--- src/rtl/instruction_fetch_if.sv ---
// Fetch-stage bus bundle: instruction-memory request/response channel and the
// decode-facing instruction handshake. "master" is the fetch stage.
interface instruction_fetch_if;
  logic        imem_req_valid;
  logic        imem_req_ready;
  logic [31:0] imem_req_addr;
  logic        imem_rsp_valid;
  logic [31:0] imem_rsp_data;
  logic        if_valid;
  logic        if_ready;
  logic [31:0] if_instr;
  logic [31:0] if_pc;

  modport master (
    output imem_req_valid, imem_req_addr,
    input  imem_req_ready, imem_rsp_valid, imem_rsp_data,
    output if_valid, if_instr, if_pc,
    input  if_ready
  );

  modport slave (
    input  imem_req_valid, imem_req_addr,
    output imem_req_ready, imem_rsp_valid, imem_rsp_data,
    input  if_valid, if_instr, if_pc,
    output if_ready
  );
endinterface

--- src/rtl/instruction_fetch.sv ---
// Fetch stage around the PC register: issues in-order imem reads, buffers the
// returned words in a small circular queue, and drops reads made stale by redirects.
module instruction_fetch #(
  parameter int DEPTH = 2
) (
  input  logic                clk,
  input  logic                rst,
  input  logic [31:0]         pc_current,
  output logic [31:0]         pc_next,
  output logic                pc_write_en,
  input  logic                redirect_valid,
  input  logic [31:0]         redirect_pc,
  instruction_fetch_if.master bus
);

  localparam int PW = $clog2(DEPTH);
  localparam int CW = $clog2(DEPTH + 1);

  logic [31:0]      pc_q    [DEPTH];
  logic [31:0]      pc_d    [DEPTH];
  logic [31:0]      instr_q [DEPTH];
  logic [31:0]      instr_d [DEPTH];
  logic [DEPTH-1:0] filled_q, filled_d;
  logic [PW-1:0]    head_q, head_d;
  logic [PW-1:0]    tail_q, tail_d;
  logic [PW-1:0]    fill_q, fill_d;
  logic [CW-1:0]    count_q, count_d;
  logic [CW-1:0]    drop_q, drop_d;

  logic [31:0]      pc_aligned;
  logic [31:0]      redirect_aligned;
  logic [CW-1:0]    filled_cnt;
  logic [CW-1:0]    unfilled;
  logic [CW:0]      occupancy;
  logic [CW:0]      drop_sum;
  logic             req_valid;
  logic             deliver_valid;
  logic             issue;
  logic             pop;
  logic             rsp_fill;
  logic             rsp_drop;
  logic             unused_redirect_lsb;

  assign unused_redirect_lsb = ^redirect_pc[1:0];

  // Filled bits are only ever set on allocated entries, so allocated-but-empty
  // entries are simply count minus the filled population.
  always_comb begin
    filled_cnt = '0;
    for (int i = 0; i < DEPTH; i++) begin
      filled_cnt = filled_cnt + CW'(filled_q[i]);
    end
  end

  assign unfilled         = count_q - filled_cnt;
  assign pc_aligned       = {pc_current[31:2], 2'b00};
  assign redirect_aligned = {redirect_pc[31:2], 2'b00};
  assign occupancy        = {1'b0, count_q} + {1'b0, drop_q};
  assign drop_sum         = {1'b0, drop_q} + {1'b0, unfilled};

  assign req_valid     = !rst && !redirect_valid && (occupancy < (CW+1)'(DEPTH));
  assign issue         = req_valid && bus.imem_req_ready;
  assign deliver_valid = !rst && !redirect_valid && (count_q != '0) && filled_q[head_q];
  assign pop           = deliver_valid && bus.if_ready;
  assign rsp_drop      = bus.imem_rsp_valid && (drop_q != '0);
  assign rsp_fill      = bus.imem_rsp_valid && (drop_q == '0) && (unfilled != '0);

  assign bus.imem_req_valid = req_valid;
  assign bus.imem_req_addr  = pc_aligned;
  assign bus.if_valid       = deliver_valid;
  assign bus.if_instr       = instr_q[head_q];
  assign bus.if_pc          = pc_q[head_q];

  assign pc_write_en = !rst && (redirect_valid || issue);
  assign pc_next     = redirect_valid ? redirect_aligned
                     : (issue ? pc_aligned + 32'd4 : pc_current);

  always_comb begin
    pc_d     = pc_q;
    instr_d  = instr_q;
    filled_d = filled_q;
    head_d   = head_q;
    tail_d   = tail_q;
    fill_d   = fill_q;
    count_d  = count_q;
    drop_d   = drop_q;
    if (redirect_valid) begin
      head_d   = '0;
      tail_d   = '0;
      fill_d   = '0;
      filled_d = '0;
      count_d  = '0;
      // A response landing this cycle retires one of the outstanding reads.
      if (bus.imem_rsp_valid && (drop_sum != '0)) begin
        drop_d = CW'(drop_sum - (CW+1)'(1));
      end else begin
        drop_d = CW'(drop_sum);
      end
    end else begin
      if (issue) begin
        pc_d[tail_q]     = pc_aligned;
        filled_d[tail_q] = 1'b0;
        tail_d           = tail_q + PW'(1);
      end
      if (rsp_fill) begin
        instr_d[fill_q]  = bus.imem_rsp_data;
        filled_d[fill_q] = 1'b1;
        fill_d           = fill_q + PW'(1);
      end
      if (rsp_drop) begin
        drop_d = drop_q - CW'(1);
      end
      if (pop) begin
        filled_d[head_q] = 1'b0;
        head_d           = head_q + PW'(1);
      end
      count_d = count_q + CW'(issue) - CW'(pop);
    end
  end

  always_ff @(posedge clk) begin
    if (rst) begin
      head_q   <= '0;
      tail_q   <= '0;
      fill_q   <= '0;
      filled_q <= '0;
      count_q  <= '0;
      drop_q   <= '0;
    end else begin
      head_q   <= head_d;
      tail_q   <= tail_d;
      fill_q   <= fill_d;
      filled_q <= filled_d;
      count_q  <= count_d;
      drop_q   <= drop_d;
    end
  end

  always_ff @(posedge clk) begin
    pc_q    <= pc_d;
    instr_q <= instr_d;
  end

endmodule

--- src/flat_wrapper.sv ---
// flat-port wrapper written by rule: the top's interface ports become plain ports
module instruction_fetch_flat 
#(
  parameter int DEPTH = 2
)
  (clk, rst, pc_current, pc_next, pc_write_en, redirect_valid, redirect_pc, bus_imem_req_valid, bus_imem_req_addr, bus_imem_req_ready, bus_imem_rsp_valid, bus_imem_rsp_data, bus_if_valid, bus_if_instr, bus_if_pc, bus_if_ready);
  instruction_fetch_if bus_i ();
  input  logic clk;
  input  logic rst;
  input  logic [31:0] pc_current;
  output logic [31:0] pc_next;
  output logic pc_write_en;
  input  logic redirect_valid;
  input  logic [31:0] redirect_pc;
  output wire logic [$bits(bus_i.imem_req_valid)-1:0] bus_imem_req_valid;
  output wire logic [$bits(bus_i.imem_req_addr)-1:0] bus_imem_req_addr;
  input wire logic [$bits(bus_i.imem_req_ready)-1:0] bus_imem_req_ready;
  input wire logic [$bits(bus_i.imem_rsp_valid)-1:0] bus_imem_rsp_valid;
  input wire logic [$bits(bus_i.imem_rsp_data)-1:0] bus_imem_rsp_data;
  output wire logic [$bits(bus_i.if_valid)-1:0] bus_if_valid;
  output wire logic [$bits(bus_i.if_instr)-1:0] bus_if_instr;
  output wire logic [$bits(bus_i.if_pc)-1:0] bus_if_pc;
  input wire logic [$bits(bus_i.if_ready)-1:0] bus_if_ready;
  assign bus_imem_req_valid = bus_i.imem_req_valid;
  assign bus_imem_req_addr = bus_i.imem_req_addr;
  assign bus_i.imem_req_ready = bus_imem_req_ready;
  assign bus_i.imem_rsp_valid = bus_imem_rsp_valid;
  assign bus_i.imem_rsp_data = bus_imem_rsp_data;
  assign bus_if_valid = bus_i.if_valid;
  assign bus_if_instr = bus_i.if_instr;
  assign bus_if_pc = bus_i.if_pc;
  assign bus_i.if_ready = bus_if_ready;
  instruction_fetch #(.DEPTH(DEPTH)) u_core (.clk(clk), .rst(rst), .pc_current(pc_current), .pc_next(pc_next), .pc_write_en(pc_write_en), .redirect_valid(redirect_valid), .redirect_pc(redirect_pc), .bus(bus_i));
endmodule
--- config.mk ---
export PLATFORM = ihp-sg13g2
export DESIGN_NAME = instruction_fetch_flat
export DESIGN_NICKNAME = d
export VERILOG_FILES = /design/src/rtl/instruction_fetch_if.sv /design/src/rtl/instruction_fetch.sv /design/src/flat_wrapper.sv
export SDC_FILE = /design/constraint.sdc
export NUM_CORES = 1
export LEC_CHECK = 0
export ABC_AREA = 1
export BUFFER_PORTS_ARGS = -buffer_cell sg13g2_buf_2
export CORE_MARGIN = 22
export CORE_UTILIZATION = 38
export DETAILED_ROUTE_END_ITERATION = 8
export HOLD_SLACK_MARGIN = 0.05
export PLACE_DENSITY = 0.63
export SLEW_MARGIN = 20
export SYNTH_ARGS = -nofsm -noshare
export SYNTH_HDL_FRONTEND = slang
export SYNTH_SLANG_ARGS = --single-unit
--- constraint.sdc ---
create_clock -name clk -period 4.1 [get_ports clk]
set_input_delay 0.41 -clock clk [delete_from_list [all_inputs] [get_ports clk]]
set_output_delay 0.41 -clock clk [all_outputs]
set_load 0.02 [all_outputs]
* After elaboration in Yosys (flattened, before gate mapping)
Cells that the tools add are included.
** Storage, ports and cells
- Register bits after elaboration :: 137
** Cells by class
- Add/sub/neg operators :: 12
- Order comparisons :: 12
- Multiplexer cells :: 30
- Bitwise logic cells :: 9
- Reduce and logical (&&, ||, !) cells :: 28
** Operator list (count)
- $mux 32 :: 10
- $bwmux 64 :: 2
- $demux 32 s1 :: 2
- $add 32x3->32 const B :: 1
- $logic_and 1x1->1 :: 16
- $mux 2 :: 8
- $reduce_bool 2->1 :: 4
- $add 2x2->3 :: 2
- $ge 2x2->1 const B :: 3
- $lt 1x2->1 const B :: 3
- $not 1->2 :: 3
- $mux 1 :: 5
- $and 2x2->2 :: 2
- $lt 2x1->1 const B :: 2
- $not 2->2 :: 2
- $reduce_and 2->1 :: 2
- $sub 2x1->2 const B :: 2
- $add 1x1->1 const B :: 3
- $demux 1 s1 :: 3
- $ge 1x1->1 const B :: 3
- $lt 3x2->1 const B :: 1
- $reduce_bool 3->1 :: 1
- $add 1x1->2 :: 1
- $add 2x1->2 :: 1
- 8 further kinds :: 9

* Logic depth before layout (Yosys ltp)
Gate-level depths: netlist of run 1.
- Depth in word-level cells :: 13
- Depth in mapped cells :: 16
- Gate-level depth less buffers :: 14

* Least setup slack after synthesis of run 1
OpenSTA, ideal clock, no wires.
- Path kind :: input -> output
- From :: input redirect_valid
- To :: output pc_next[27]
- Arrival time :: 2.213 ns
- Setup slack :: 1.477 ns
- Stages on the path :: 14
- Path buffers :: 2
- Cell sequence :: buf_8 -> nor2_2 -> nand2_2 -> nor3_2 -> nand4_1 -> nor3_2 -> nand4_1 -> nor3_2 -> nand4_1 -> nor3_2 -> buf_8 -> nand2_1 -> xnor2_1 -> o21ai_1
** Between the ends
- Longest elaborated chain between the ends :: 6
** Ends and longest elaborated chain
- from (decl) :: RTL line flat_wrapper.sv:13 : input logic redirect_valid;
- $logic_not 1->1 :: RTL line instruction_fetch.sv:61 : assign req_valid = !rst && !redirect_valid && (occupancy < (CW+1)'(DEPTH));
- $logic_and 1x1->1 (2 in series) :: RTL line instruction_fetch.sv:61
- $logic_and 1x1->1 :: RTL line instruction_fetch.sv:62 : assign issue = req_valid && bus.imem_req_ready;
- $mux 32 :: RTL line instruction_fetch.sv:76 : : (issue ? pc_aligned + 32'd4 : pc_current);
- $mux 32 * :: RTL line instruction_fetch.sv:75 : assign pc_next = redirect_valid ? redirect_aligned
- to (decl) :: RTL line flat_wrapper.sv:11 : output logic [31:0] pc_next;
Every way passes the cells marked *; elsewhere a longest branch is shown, timed or not.

* Worst setup path after layout of run 1
- From :: register u_core.drop_q[1]
- To :: output pc_next[30]
** Between the ends
- Longest elaborated chain between the ends :: 6
** Ends and longest elaborated chain
- from (decl) :: RTL line instruction_fetch.sv:28 : logic [CW-1:0] drop_q, drop_d;
- from (signal assigned) :: RTL line instruction_fetch.sv:135 : drop_q <= drop_d;
- $add 2x2->3 :: RTL line instruction_fetch.sv:58 : assign occupancy = {1'b0, count_q} + {1'b0, drop_q};
- $lt 3x2->1 :: RTL line instruction_fetch.sv:61
- $logic_and 1x1->1 :: RTL line instruction_fetch.sv:61
- $logic_and 1x1->1 :: RTL line instruction_fetch.sv:62
- $mux 32 :: RTL line instruction_fetch.sv:76
- $mux 32 :: RTL line instruction_fetch.sv:75
No other way between the ends.

==> results of run 1 <==
## synthesized netlist by cell type, types with 2 or more instances
cell / count
inv_1: 106
and3_1: 2
a21oi_1: 43
nand2_1: 162
nor2b_1: 4
buf_1: 75
dfrbpq_1: 133
xnor2_1: 9
mux2_1: 64
nor3_1: 6
nand2b_1: 4
a221oi_1: 2
o21ai_1: 125
nor3_2: 5
nand3_1: 23
buf_8: 2
nand4_1: 6
nor2_1: 53
## worst max path at each step
stage	slack [ps]	startpoint	end	depth (start not counted)
after floorplan	1480	redirect_valid	pc_next[27]	14
after global placement	860	rst	pc_next[24]	16
after detailed placement	790	rst	pc_next[24]	16
after CTS	720	u_core.drop_q[1]$_SDFFE_PP0P_	pc_next[24]	15
after global routing	400	u_core.drop_q[1]$_SDFFE_PP0P_	pc_next[24]	15
final	780	u_core.drop_q[1]$_SDFFE_PP0P_	pc_next[30]	15
## metal layers
layer | global-route usage | vias to the layer above | wire (um)
Metal1 | - | 3415 | -
Metal2 | 0.170 | 2733 | 14900
Metal3 | 0.130 | 61 | 13700
Metal4 | 0 | 0 | 325
Metal5 | 0 | - | 0
## report_power, final
group | switching, mW | internal [mW]
sequential | 0.0563 | 2.00
combinational | 0.308 | 0.233
clock | 0.471 | 1.16
total | 0.835 | 3.39
## cell families after synthesis
kind of cell / Yosys count / share of synthesized area
compound gates: 172 / 0.124
xor+xnor: 9 / 0.0103
buf+inv: 184 / 0.0928
flops: 133 / 0.514
mux: 64 / 0.0915
other cells: 2 / 0.00114
simple gates: 269 / 0.166
## area by class of cell
class / count / share of cell area
clock buffer: 49 / 0.0882
clock inverter: 5 / 0.00160
inverter: 106 / 0.0338
multi-input combinational: 514 / 0.292
sequential: 133 / 0.382
tie: 137 / 0.0583
timing repair buffer: 282 / 0.144
## worst reg2reg max path, stage delays in order, from the launching register on
cell and delay (ps):
dfrbpq_1 210, nand2_1 80, a21oi_1 90, xnor2_1 120, nor2b_1 100, nor4_1 280
and2_1 190, nand2_1 210, buf_1 190, buf_1 150, buf_1 150, buf_1 150
o21ai_1 100
## registers in the layout, indices dropped and copies added (netlist names)
name / flops
u_core.filled_q: 2
u_core.drop_q: 2
u_core.instr_q: 64
u_core.tail_q: 1
u_core.pc_q: 60
u_core.fill_q: 1
u_core.head_q: 1
u_core.count_q: 2
==> flow_metrics.py, run 1 <==
metrics = {
    "yosys": {
        "yosys_warnings": 1,
        "syn_area_um2": 12700,
        "synth-main-ff-cell": "dfrbpq_1",
        "syn_area_per_cell_um2": 15.2,
        "synth_top_area_cell": "dfrbpq_1",
        "synth_area_leaders": "dfrbpq_1, nand2_1, mux2_1",
        "synth_cell_type_count": 27,
        "ys_seq_elements": 133,
        "synthCells": 833,
        "synth_top_area_frac": 0.514,
        "seq_area_frac_synth": 0.514,
    },
    "clocking": {
        "h-tree-depth": 5,
        "hold_buffers": 0,
        "cts_sinks": 133,
        "cts.clk_slew.worst_paths_ps": 20,
        "cts_setup_buffers": 0,
        "post_cts_resized": 0,
        "cts_buffers": 49,
        "cts_tree": "built",
        "clock_latency_ps": 370,
        "root_buffer": "buf_8",
        "clk_path_buf_depth": 3,
    },
    "route": {
        "remaining_drc_errors": 0,
        "drtAntennaViolNets": 0,
        "detail_route.wl_per_cell_um": 23.6,
        "totalWireLength_mm": 29.0,
        "drt-initial-drc-count": 226,
        "route.vias.total": 6209,
        "dr.pass1.iters": 4,
        "avgViaCountPerCell": 5.06,
    },
    "layout": {
        "seq_area_um2": 6520,
        "final_util": 0.515,
        "finalNonFillerCells": 1226,
        "syn_to_final_growth_pct": 34.4,
        "multi_input_area_um2": 4980,
        "final_nets": 1325,
        "layout-drive-gt1-share": 0.230,
        "design_area_um2": 17100,
        "nFillCells": 1944,
        "diodes": 0,
        "final_cell_mix": "buf_2, nand2_1, dfrbpq_1, tiehi, o21ai_1",
        "layout_commonest_cell": "buf_2",
    },
    "sta": {
        "fin_setup_tns_ps": 0,
        "grt_setup_unrepaired": "false",
        "final-max-slew-violation-count": 0,
        "tightest_slew_ps": 374,
        "max_slew_margin": 0.851,
        "hold_ws_ps": 193,
        "fin_skew_ps": 6.48,
        "drv_fanout": 1,
        "fin_crit_sh": 0.810,
        "hold_viol": 0,
        "clock.fmax_ghz": 0.301,
        "period_needed_ps": 3320,
        "setup_ws_ps": 780,
        "setup_viol": 0,
    },
    "pwr": {
        "p_per_area_nw_per_um2": 248,
        "p_leak_nw": 1100,
        "p_total_mw": 4.23,
        "ir_worst_vdd_mv": 4.10,
    },
    "die": {
        "die-area_um2": 51400,
        "die_w_um": 227,
        "taps": 0,
        "io_pins": 233,
        "design.core.area_um2": 33100,
        "rows": 48,
        "fp.dieH_um": 227,
        "start_util": 0.383,
    },
    "status": {
        "status": "complete, but fails checks",
        "violations": "max-fanout violations",
    },
    "setup_path": {
        "cpMaxStageDelayCell": "nand3_1",
        "path_common_cell": "nor3_2",
        "crit_chain": "inv_1 > nand2_1 > nor3_2 > nand4_1 > nor3_2 > nand4_1 > nor3_2 > nand3_1 > nor3_2 > nand3_1 > nor3_1 > nor2b_1 > nand2_1 > nand2_1 > buf_2",
        "arrival_ps": 2910,
        "regToRegSetupSlack_ps": 1940,
        "cpPeakStageDelay_ps": 340,
        "path_max_fanout": 6,
        "worst-endpoint-required_ps": 3690,
        "critPathBufInv": 2,
        "critPathTopFamily": "simple AND/OR/NAND/NOR gates",
        "critPathKind": "flop to output pin",
        "crit_path_end_kind": "output pin",
        "reg2reg_depth": 12,
        "cp-start-kind": "flop",
        "timing.rr.start": "u_core.filled_q[1]$_SDFF_PP0_",
        "rr_endpoint": "u_core.instr_q[26]$_DFFE_PP_",
    },
    "place": {
        "place_inst": 1172,
        "dpl_cell_area_um2": 15500,
        "dp_hpwl_mm": 23.6,
        "portBuffers": 226,
        "gp_congestion": 0.605,
        "preCtsSetupSlack_ps": 791,
    },
    "global_routing": {
        "grt_pass1_vias": 6581,
        "antenna_found_initial": 0,
        "grt_pass1_wl_mm": 43.3,
        "grt_overflow": 0,
        "grtUsageTotal": 0.0739,
        "grt_max_degree": 17,
    },
    "min_path": {
        "min_path_cells": 2,
        "holdCritStartpoint": "rst",
        "min_to": "u_core.drop_q[0]$_SDFFE_PP0P_",
        "hold_path_class": "input port to flop",
    },
    "job": {
        "maxCapViolCount": 0,
    },
}
Note: power is estimated with default switching activity, not from simulation.
==> run 2, diff against run 1 <==
--- a/config.mk
+++ b/config.mk
@@ -11,7 +11,7 @@
 export CORE_UTILIZATION = 38
 export DETAILED_ROUTE_END_ITERATION = 8
 export HOLD_SLACK_MARGIN = 0.05
-export PLACE_DENSITY = 0.63
+export PLACE_DENSITY = 0.65
 export SLEW_MARGIN = 20
 export SYNTH_ARGS = -nofsm -noshare
 export SYNTH_HDL_FRONTEND = slang
==> constraint.sdc (replaced) <==
create_clock -name clk -period 2.8 [get_ports clk]
set_input_delay 0.28 -clock clk [delete_from_list [all_inputs] [get_ports clk]]
set_output_delay 0.28 -clock clk [all_outputs]
set_load 0.02 [all_outputs]
==> run 2 against run 1 <==
  * The run still ends with max-fanout violations unresolved
  * First-iteration DRC count decreased by 1.3%
  * Cell area increased by 1.7%
  * Critical path depth increased by 1
  * Die area unchanged
  * Cell count increased by 2.4%
  * Power increased by 47%
  * Hold slack got worse by 89 ps
  * Critical endpoint is now pc_next[26]
==> flow_metrics.py, run 2 (synthesized netlist as in run 1, its figures left out) <==
metrics = {
    "global_routing": {
        "grt_overflow": 0,
        "grt_pass1_vias": 6595,
        "grt_max_degree": 17,
        "grtUsageTotal": 0.0763,
        "grt_pass1_wl_mm": 44.6,
        "antenna_found_initial": 0,
    },
    "layout": {
        "reg_top3": "u_core.instr_q x64, u_core.pc_q x60",
        "regMostFlops": "u_core.instr_q",
        "layout_commonest_cell": "buf_2",
        "final_nets": 1354,
        "largest_reg_flops": 64,
        "layout-drive-gt1-share": 0.236,
        "syn_to_final_growth_pct": 36.7,
        "diodes": 0,
        "final_util": 0.524,
        "final_cell_mix": "buf_2, nand2_1, tiehi, dfrbpq_1, o21ai_1",
        "nFillCells": 1910,
    },
    "route": {
        "dr.pass1.iters": 4,
        "route.vias.total": 6284,
        "totalWireLength_mm": 29.7,
        "avgViaCountPerCell": 5.01,
        "wl_metal4_um": 530,
        "highest_layer": "Metal4",
        "drtAntennaViolNets": 0,
        "drt-initial-drc-count": 223,
        "wl_metal2_mm": 15.5,
        "metal3WireLength_mm": 13.6,
        "detail_route.wl_per_cell_um": 23.6,
        "remaining_drc_errors": 0,
    },
    "die": {
        "rows": 48,
        "design.core.area_um2": 33100,
        "start_util": 0.383,
        "io_pins": 233,
        "die_w_um": 227,
        "fp.dieH_um": 227,
        "taps": 0,
        "die-area_um2": 51400,
    },
    "sta": {
        "fin_crit_sh": 0.937,
        "clock.fmax_ghz": 0.381,
        "tightest_slew_ps": 435,
        "setup_viol": 0,
        "fin_skew_ps": 7.71,
        "hold_viol": 0,
        "drv_fanout": 1,
        "max_slew_margin": 0.827,
        "fin_setup_tns_ps": 0,
        "final-max-slew-violation-count": 0,
        "period_needed_ps": 2620,
        "grt_setup_unrepaired": "false",
    },
    "setup_path": {
        "critPathKind": "flop to output pin",
        "worst-endpoint-required_ps": 2520,
        "crit_path_end_kind": "output pin",
        "cp-start-kind": "flop",
        "path_max_fanout": 6,
        "arrival_ps": 2340,
    },
    "place": {
        "gp_congestion": 0.595,
        "dp_hpwl_mm": 24.1,
        "portBuffers": 226,
    },
    "min_path": {
        "hold_path_class": "input port to flop",
    },
    "clocking": {
        "cts.clk_slew.worst_paths_ps": 30,
        "h-tree-depth": 5,
        "clk_path_buf_depth": 3,
        "clock_latency_ps": 370,
        "cts_tree": "built",
        "cts_sinks": 133,
        "root_buffer": "buf_8",
        "cts_buffers": 49,
    },
    "pwr": {
        "ir_worst_vdd_mv": 8.11,
        "p_leak_nw": 1090,
        "p_total_mw": 6.21,
        "p_per_area_nw_per_um2": 358,
    },
    "job": {
        "maxCapViolCount": 0,
    },
    "status": {
        "status": "complete, but fails checks",
        "violations": "max-fanout violations",
    },
}
## run 2: cell count changes in the layout (fill, tap and decap cells not counted), moves of 2 or more
| cell | before | now |
|---|---|---|
| dlygate4sd3_1 | 0 | 2 |
| nand2_2 | 1 | 3 |
| dfrbpq_1 | 133 | 130 |
| buf_1 | 56 | 76 |
| dfrbpq_2 | 0 | 3 |
| buf_2 | 226 | 231 |
| nand2_1 | 162 | 160 |
## run 2: worst paths after layout
| kind | from | endpoint | slack (ps) | depth (start not counted) |
|---|---|---|---|---|
| setup / recovery | u_core.drop_q[1]$_SDFFE_PP0P_ | pc_next[26] | 180 | 16 |
| hold / removal | bus_imem_rsp_data[30] | u_core.instr_q[62]$_DFFE_PP_ | 100 | 3 |
| setup reg to reg | u_core.filled_q[0]$_SDFF_PP0_ | u_core.instr_q[5]$_DFFE_PP_ | 790 | 11 |
| hold reg to reg | u_core.instr_q[49]$_DFFE_PP_ | u_core.instr_q[49]$_DFFE_PP_ | 280 | 2 |
## run 2: power breakdown
group	switching [mW]	internal (mW)
Combinational	0.454	0.345
Clock	0.697	1.70
Sequential	0.0838	2.93
Total	1.24	4.97
## run 2: metal layers
layer	global-route usage	vias to the layer above
Metal5	0	-
Metal4	0	0
Metal3	0.130	49
Metal2	0.181	2767
Metal1	-	3468
## run 2: through the flow
step | cells | worst slack, ps | hold WS [ps] | instance area, um2
global route | 1255 | 1.20 | 66.9 | 17300
finish | 1255 | 176 | 105 | 17300
detailed placement | 1184 | 18.4 | 282 | 15600
floorplan | 968 | 437 | 268 | 13700
CTS | 1245 | 18.7 | 82.0 | 17200
global placement | 1184 | 75.6 | 277 | 15600
## run 2: worst max-delay path, cell delays in order (launching register included)
cell	delay (ps)
dfrbpq_2	200
inv_1	60
nand2_2	60
nor3_2	110
nand4_1	170
nor3_2	130
nand4_1	100
buf_2	110
nor3_2	160
nand3_1	150
nor3_2	160
nand3_1	100
buf_4	120
buf_1	70
o21ai_1	90
o21ai_1	70
buf_2	100
## run 2: area by class of cell
cell class / count / area (um2) / area share
tie cells: 137 / 994 / 0.0574
clock buffers: 49 / 1500 / 0.0868
clock inverters: 5 / 27.2 / 0.00157
repair buffers: 311 / 2720 / 0.157
multi-input cells: 514 / 4990 / 0.288
flip-flops and latches: 133 / 6520 / 0.376
inverters: 106 / 579 / 0.0334
## run 2: what timing repair did
| item | in CTS | in global routing |
|---|---|---|
| pin swaps | 7 | 10 |
| setup buffers | 5 | 10 |
| hold buffers | 2 | 0 |
| endpoints found under the setup margin | 9 | 14 |
| hold endpoints to repair | 1 | 0 |
| cloned | 0 | 0 |
| gates resized for setup | 2 | 8 |
==> run 3, diff against run 2 <==
==> constraint.sdc (replaced) <==
create_clock -name clk -period 2.8 [get_ports clk]
set_input_delay 0.28 -clock clk [delete_from_list [all_inputs] [get_ports clk]]
set_output_delay 0.28 -clock clk [all_outputs]
set_load 0.005 [all_outputs]
==> run 3 against run 2 <==
  * The flow still finishes with violations (max-fanout violations)
  * Sequential power about the same
  * Worst setup slack got worse by 27 ps
  * Flip-flop and latch count unchanged
==> flow_metrics.py, run 3 (synthesized netlist as in run 1, its figures left out) <==
metrics = {
    "clocking": {
        "cts_tree": "built",
        "hold_buffers": 0,
        "cts_buffers": 49,
        "clock_latency_ps": 370,
        "h-tree-depth": 5,
        "cts.clk_slew.worst_paths_ps": 30,
        "root_buffer": "buf_8",
        "cts_sinks": 133,
        "clk_path_buf_depth": 3,
    },
    "sta": {
        "fin_skew_ps": 7.00,
        "hold_viol": 0,
        "max_slew_margin": 0.871,
        "period_needed_ps": 2650,
        "fin_crit_sh": 0.947,
        "final-max-slew-violation-count": 0,
        "tightest_slew_ps": 324,
        "clock.fmax_ghz": 0.377,
        "grt_setup_unrepaired": "true",
        "drv_fanout": 1,
        "fin_setup_tns_ps": 0,
        "setup_viol": 0,
        "hold_ws_ps": 66.9,
    },
    "place": {
        "dp_hpwl_mm": 24.3,
        "portBuffers": 226,
        "gp_congestion": 0.590,
    },
    "global_routing": {
        "grt_overflow": 0,
        "grtUsageTotal": 0.0768,
        "antenna_found_initial": 0,
        "grt_max_degree": 17,
        "grt_pass1_vias": 6726,
        "grt_pass1_wl_mm": 44.8,
    },
    "job": {
        "maxCapViolCount": 0,
    },
    "layout": {
        "layout-drive-gt1-share": 0.243,
        "reg_top3": "u_core.instr_q x64, u_core.pc_q x60",
        "largest_reg_flops": 64,
        "final_nets": 1348,
        "diodes": 0,
        "regMostFlops": "u_core.instr_q",
        "final_cell_mix": "buf_2, nand2_1, tiehi, dfrbpq_1, o21ai_1",
        "layout_commonest_cell": "buf_2",
        "syn_to_final_growth_pct": 36.4,
    },
    "die": {
        "taps": 0,
        "die_w_um": 227,
        "start_util": 0.383,
        "die-area_um2": 51400,
        "design.core.area_um2": 33100,
        "io_pins": 233,
        "fp.dieH_um": 227,
        "rows": 48,
    },
    "status": {
        "status": "complete, but fails checks",
        "violations": "max-fanout violations",
    },
    "pwr": {
        "ir_worst_vdd_mv": 9.62,
        "p_per_area_nw_per_um2": 351,
        "p_leak_nw": 1090,
    },
    "route": {
        "remaining_drc_errors": 0,
        "route.vias.total": 6320,
        "drtAntennaViolNets": 0,
        "drt-initial-drc-count": 193,
        "detail_route.wl_per_cell_um": 23.8,
        "avgViaCountPerCell": 5.06,
        "totalWireLength_mm": 29.8,
        "dr.pass1.iters": 4,
    },
    "min_path": {
        "hold_path_class": "input port to flop",
    },
    "setup_path": {
        "crit_start": "u_core.drop_q[0]$_SDFFE_PP0P_",
        "reg2reg_depth": 11,
        "regToRegSetupSlack_ps": 770,
        "cp-start-kind": "flop",
        "cpPeakStageDelay_ps": 220,
        "crit_chain": "nand2_2 > nand2_2 > nor3_2 > nand4_1 > nor3_2 > nand4_1 > buf_2 > nor3_2 > nand4_1 > nor3_2 > buf_8 > buf_2 > nand4_1 > nand2_1 > nand2_1 > nand2_1 > buf_2",
        "rr_endpoint": "u_core.instr_q[17]$_DFFE_PP_",
        "critPathKind": "flop to output pin",
        "worst-endpoint-required_ps": 2520,
        "timing.rr.start": "u_core.filled_q[1]$_SDFF_PP0_",
        "path_max_fanout": 8,
        "arrival_ps": 2370,
        "crit_path_end_kind": "output pin",
        "cp-endpoint": "pc_next[30]",
        "cpMaxStageDelayCell": "nand4_1",
    },
}
-- run 3: cell types whose count changed in the layout (fill, tap and decap cells not counted), sizes merged --
cell         before  now
dlygate4sd3       2    0
buf             358  354
-- run 3: critical path: cells and delay by family (launching register included) --
kind / cells / cell delay (ps)
buffers and inverters: 4 / 390
flip-flops: 1 / 190
AND/OR/NAND/NOR: 13 / 1430
-- run 3: what timing repair did --
action                                  CTS  global route
setup buffers                             4             9
pin swaps                                 4             9
gates resized for setup                   0            16
endpoints found under the setup margin    9            14
-- run 3: power breakdown --
part / internal (mW) / switching [mW] / total [mW]
Combinational: 0.341 / 0.322 / 0.663
Clock: 1.70 / 0.694 / 2.39
Sequential: 2.93 / 0.0828 / 3.01
Total: 4.97 / 1.10 / 6.07
-- run 3: area by class of cell --
| cell class | count | area, um2 |
|---|---|---|
| fill | 1920 | 15800 |
| sequential | 133 | 6520 |
| multi-input combinational | 514 | 5010 |
| timing repair buffer | 305 | 2660 |
| clock buffer | 49 | 1500 |
| tie | 137 | 994 |
| inverter | 106 | 581 |
| clock inverter | 5 | 27.2 |
-- run 3: metal layers --
metal | part of all wire | track usage | wire [um] | vias to the layer above
Metal4 | 0.0095 | 0 | 284 | 2
Metal3 | 0.46 | 0.131 | 13700 | 57
Metal5 | 0.000067 | 0 | 2 | -
Metal2 | 0.53 | 0.182 | 15800 | 2792
Metal1 | - | - | - | 3469
-- run 3: how the worst min path moves through the flow --
| stage | from | endpoint | slack, ps | depth (start not counted) |
|---|---|---|---|---|
| 3_5_place_dp | u_core.pc_q[34]$_DFFE_PP_ | u_core.pc_q[34]$_DFFE_PP_ | 280 | 2 |
| 6_report | rst | u_core.drop_q[0]$_SDFFE_PP0P_ | 70 | 2 |
| 2_1_floorplan | u_core.instr_q[32]$_DFFE_PP_ | u_core.instr_q[32]$_DFFE_PP_ | 270 | 2 |
| 5_1_grt | rst | u_core.drop_q[0]$_SDFFE_PP0P_ | 50 | 2 |
| 3_3_place_gp | u_core.pc_q[34]$_DFFE_PP_ | u_core.pc_q[34]$_DFFE_PP_ | 280 | 2 |
| 4_1_cts | rst | u_core.drop_q[0]$_SDFFE_PP0P_ | 50 | 2 |
-- run 3: stage by stage --
stage               utilization  setup slack, ps  cells  instance area [um2]  power, mW
floorplan                     -              544    968                13700       3.35
global placement          0.471             94.7   1182                15600       3.68
CTS                       0.519             31.3   1240                17200       6.10
finish                    0.523              149   1249                17300       6.07
global route              0.523            -7.82   1249                17300       6.30
detailed placement        0.471             45.7   1182                15600       3.70
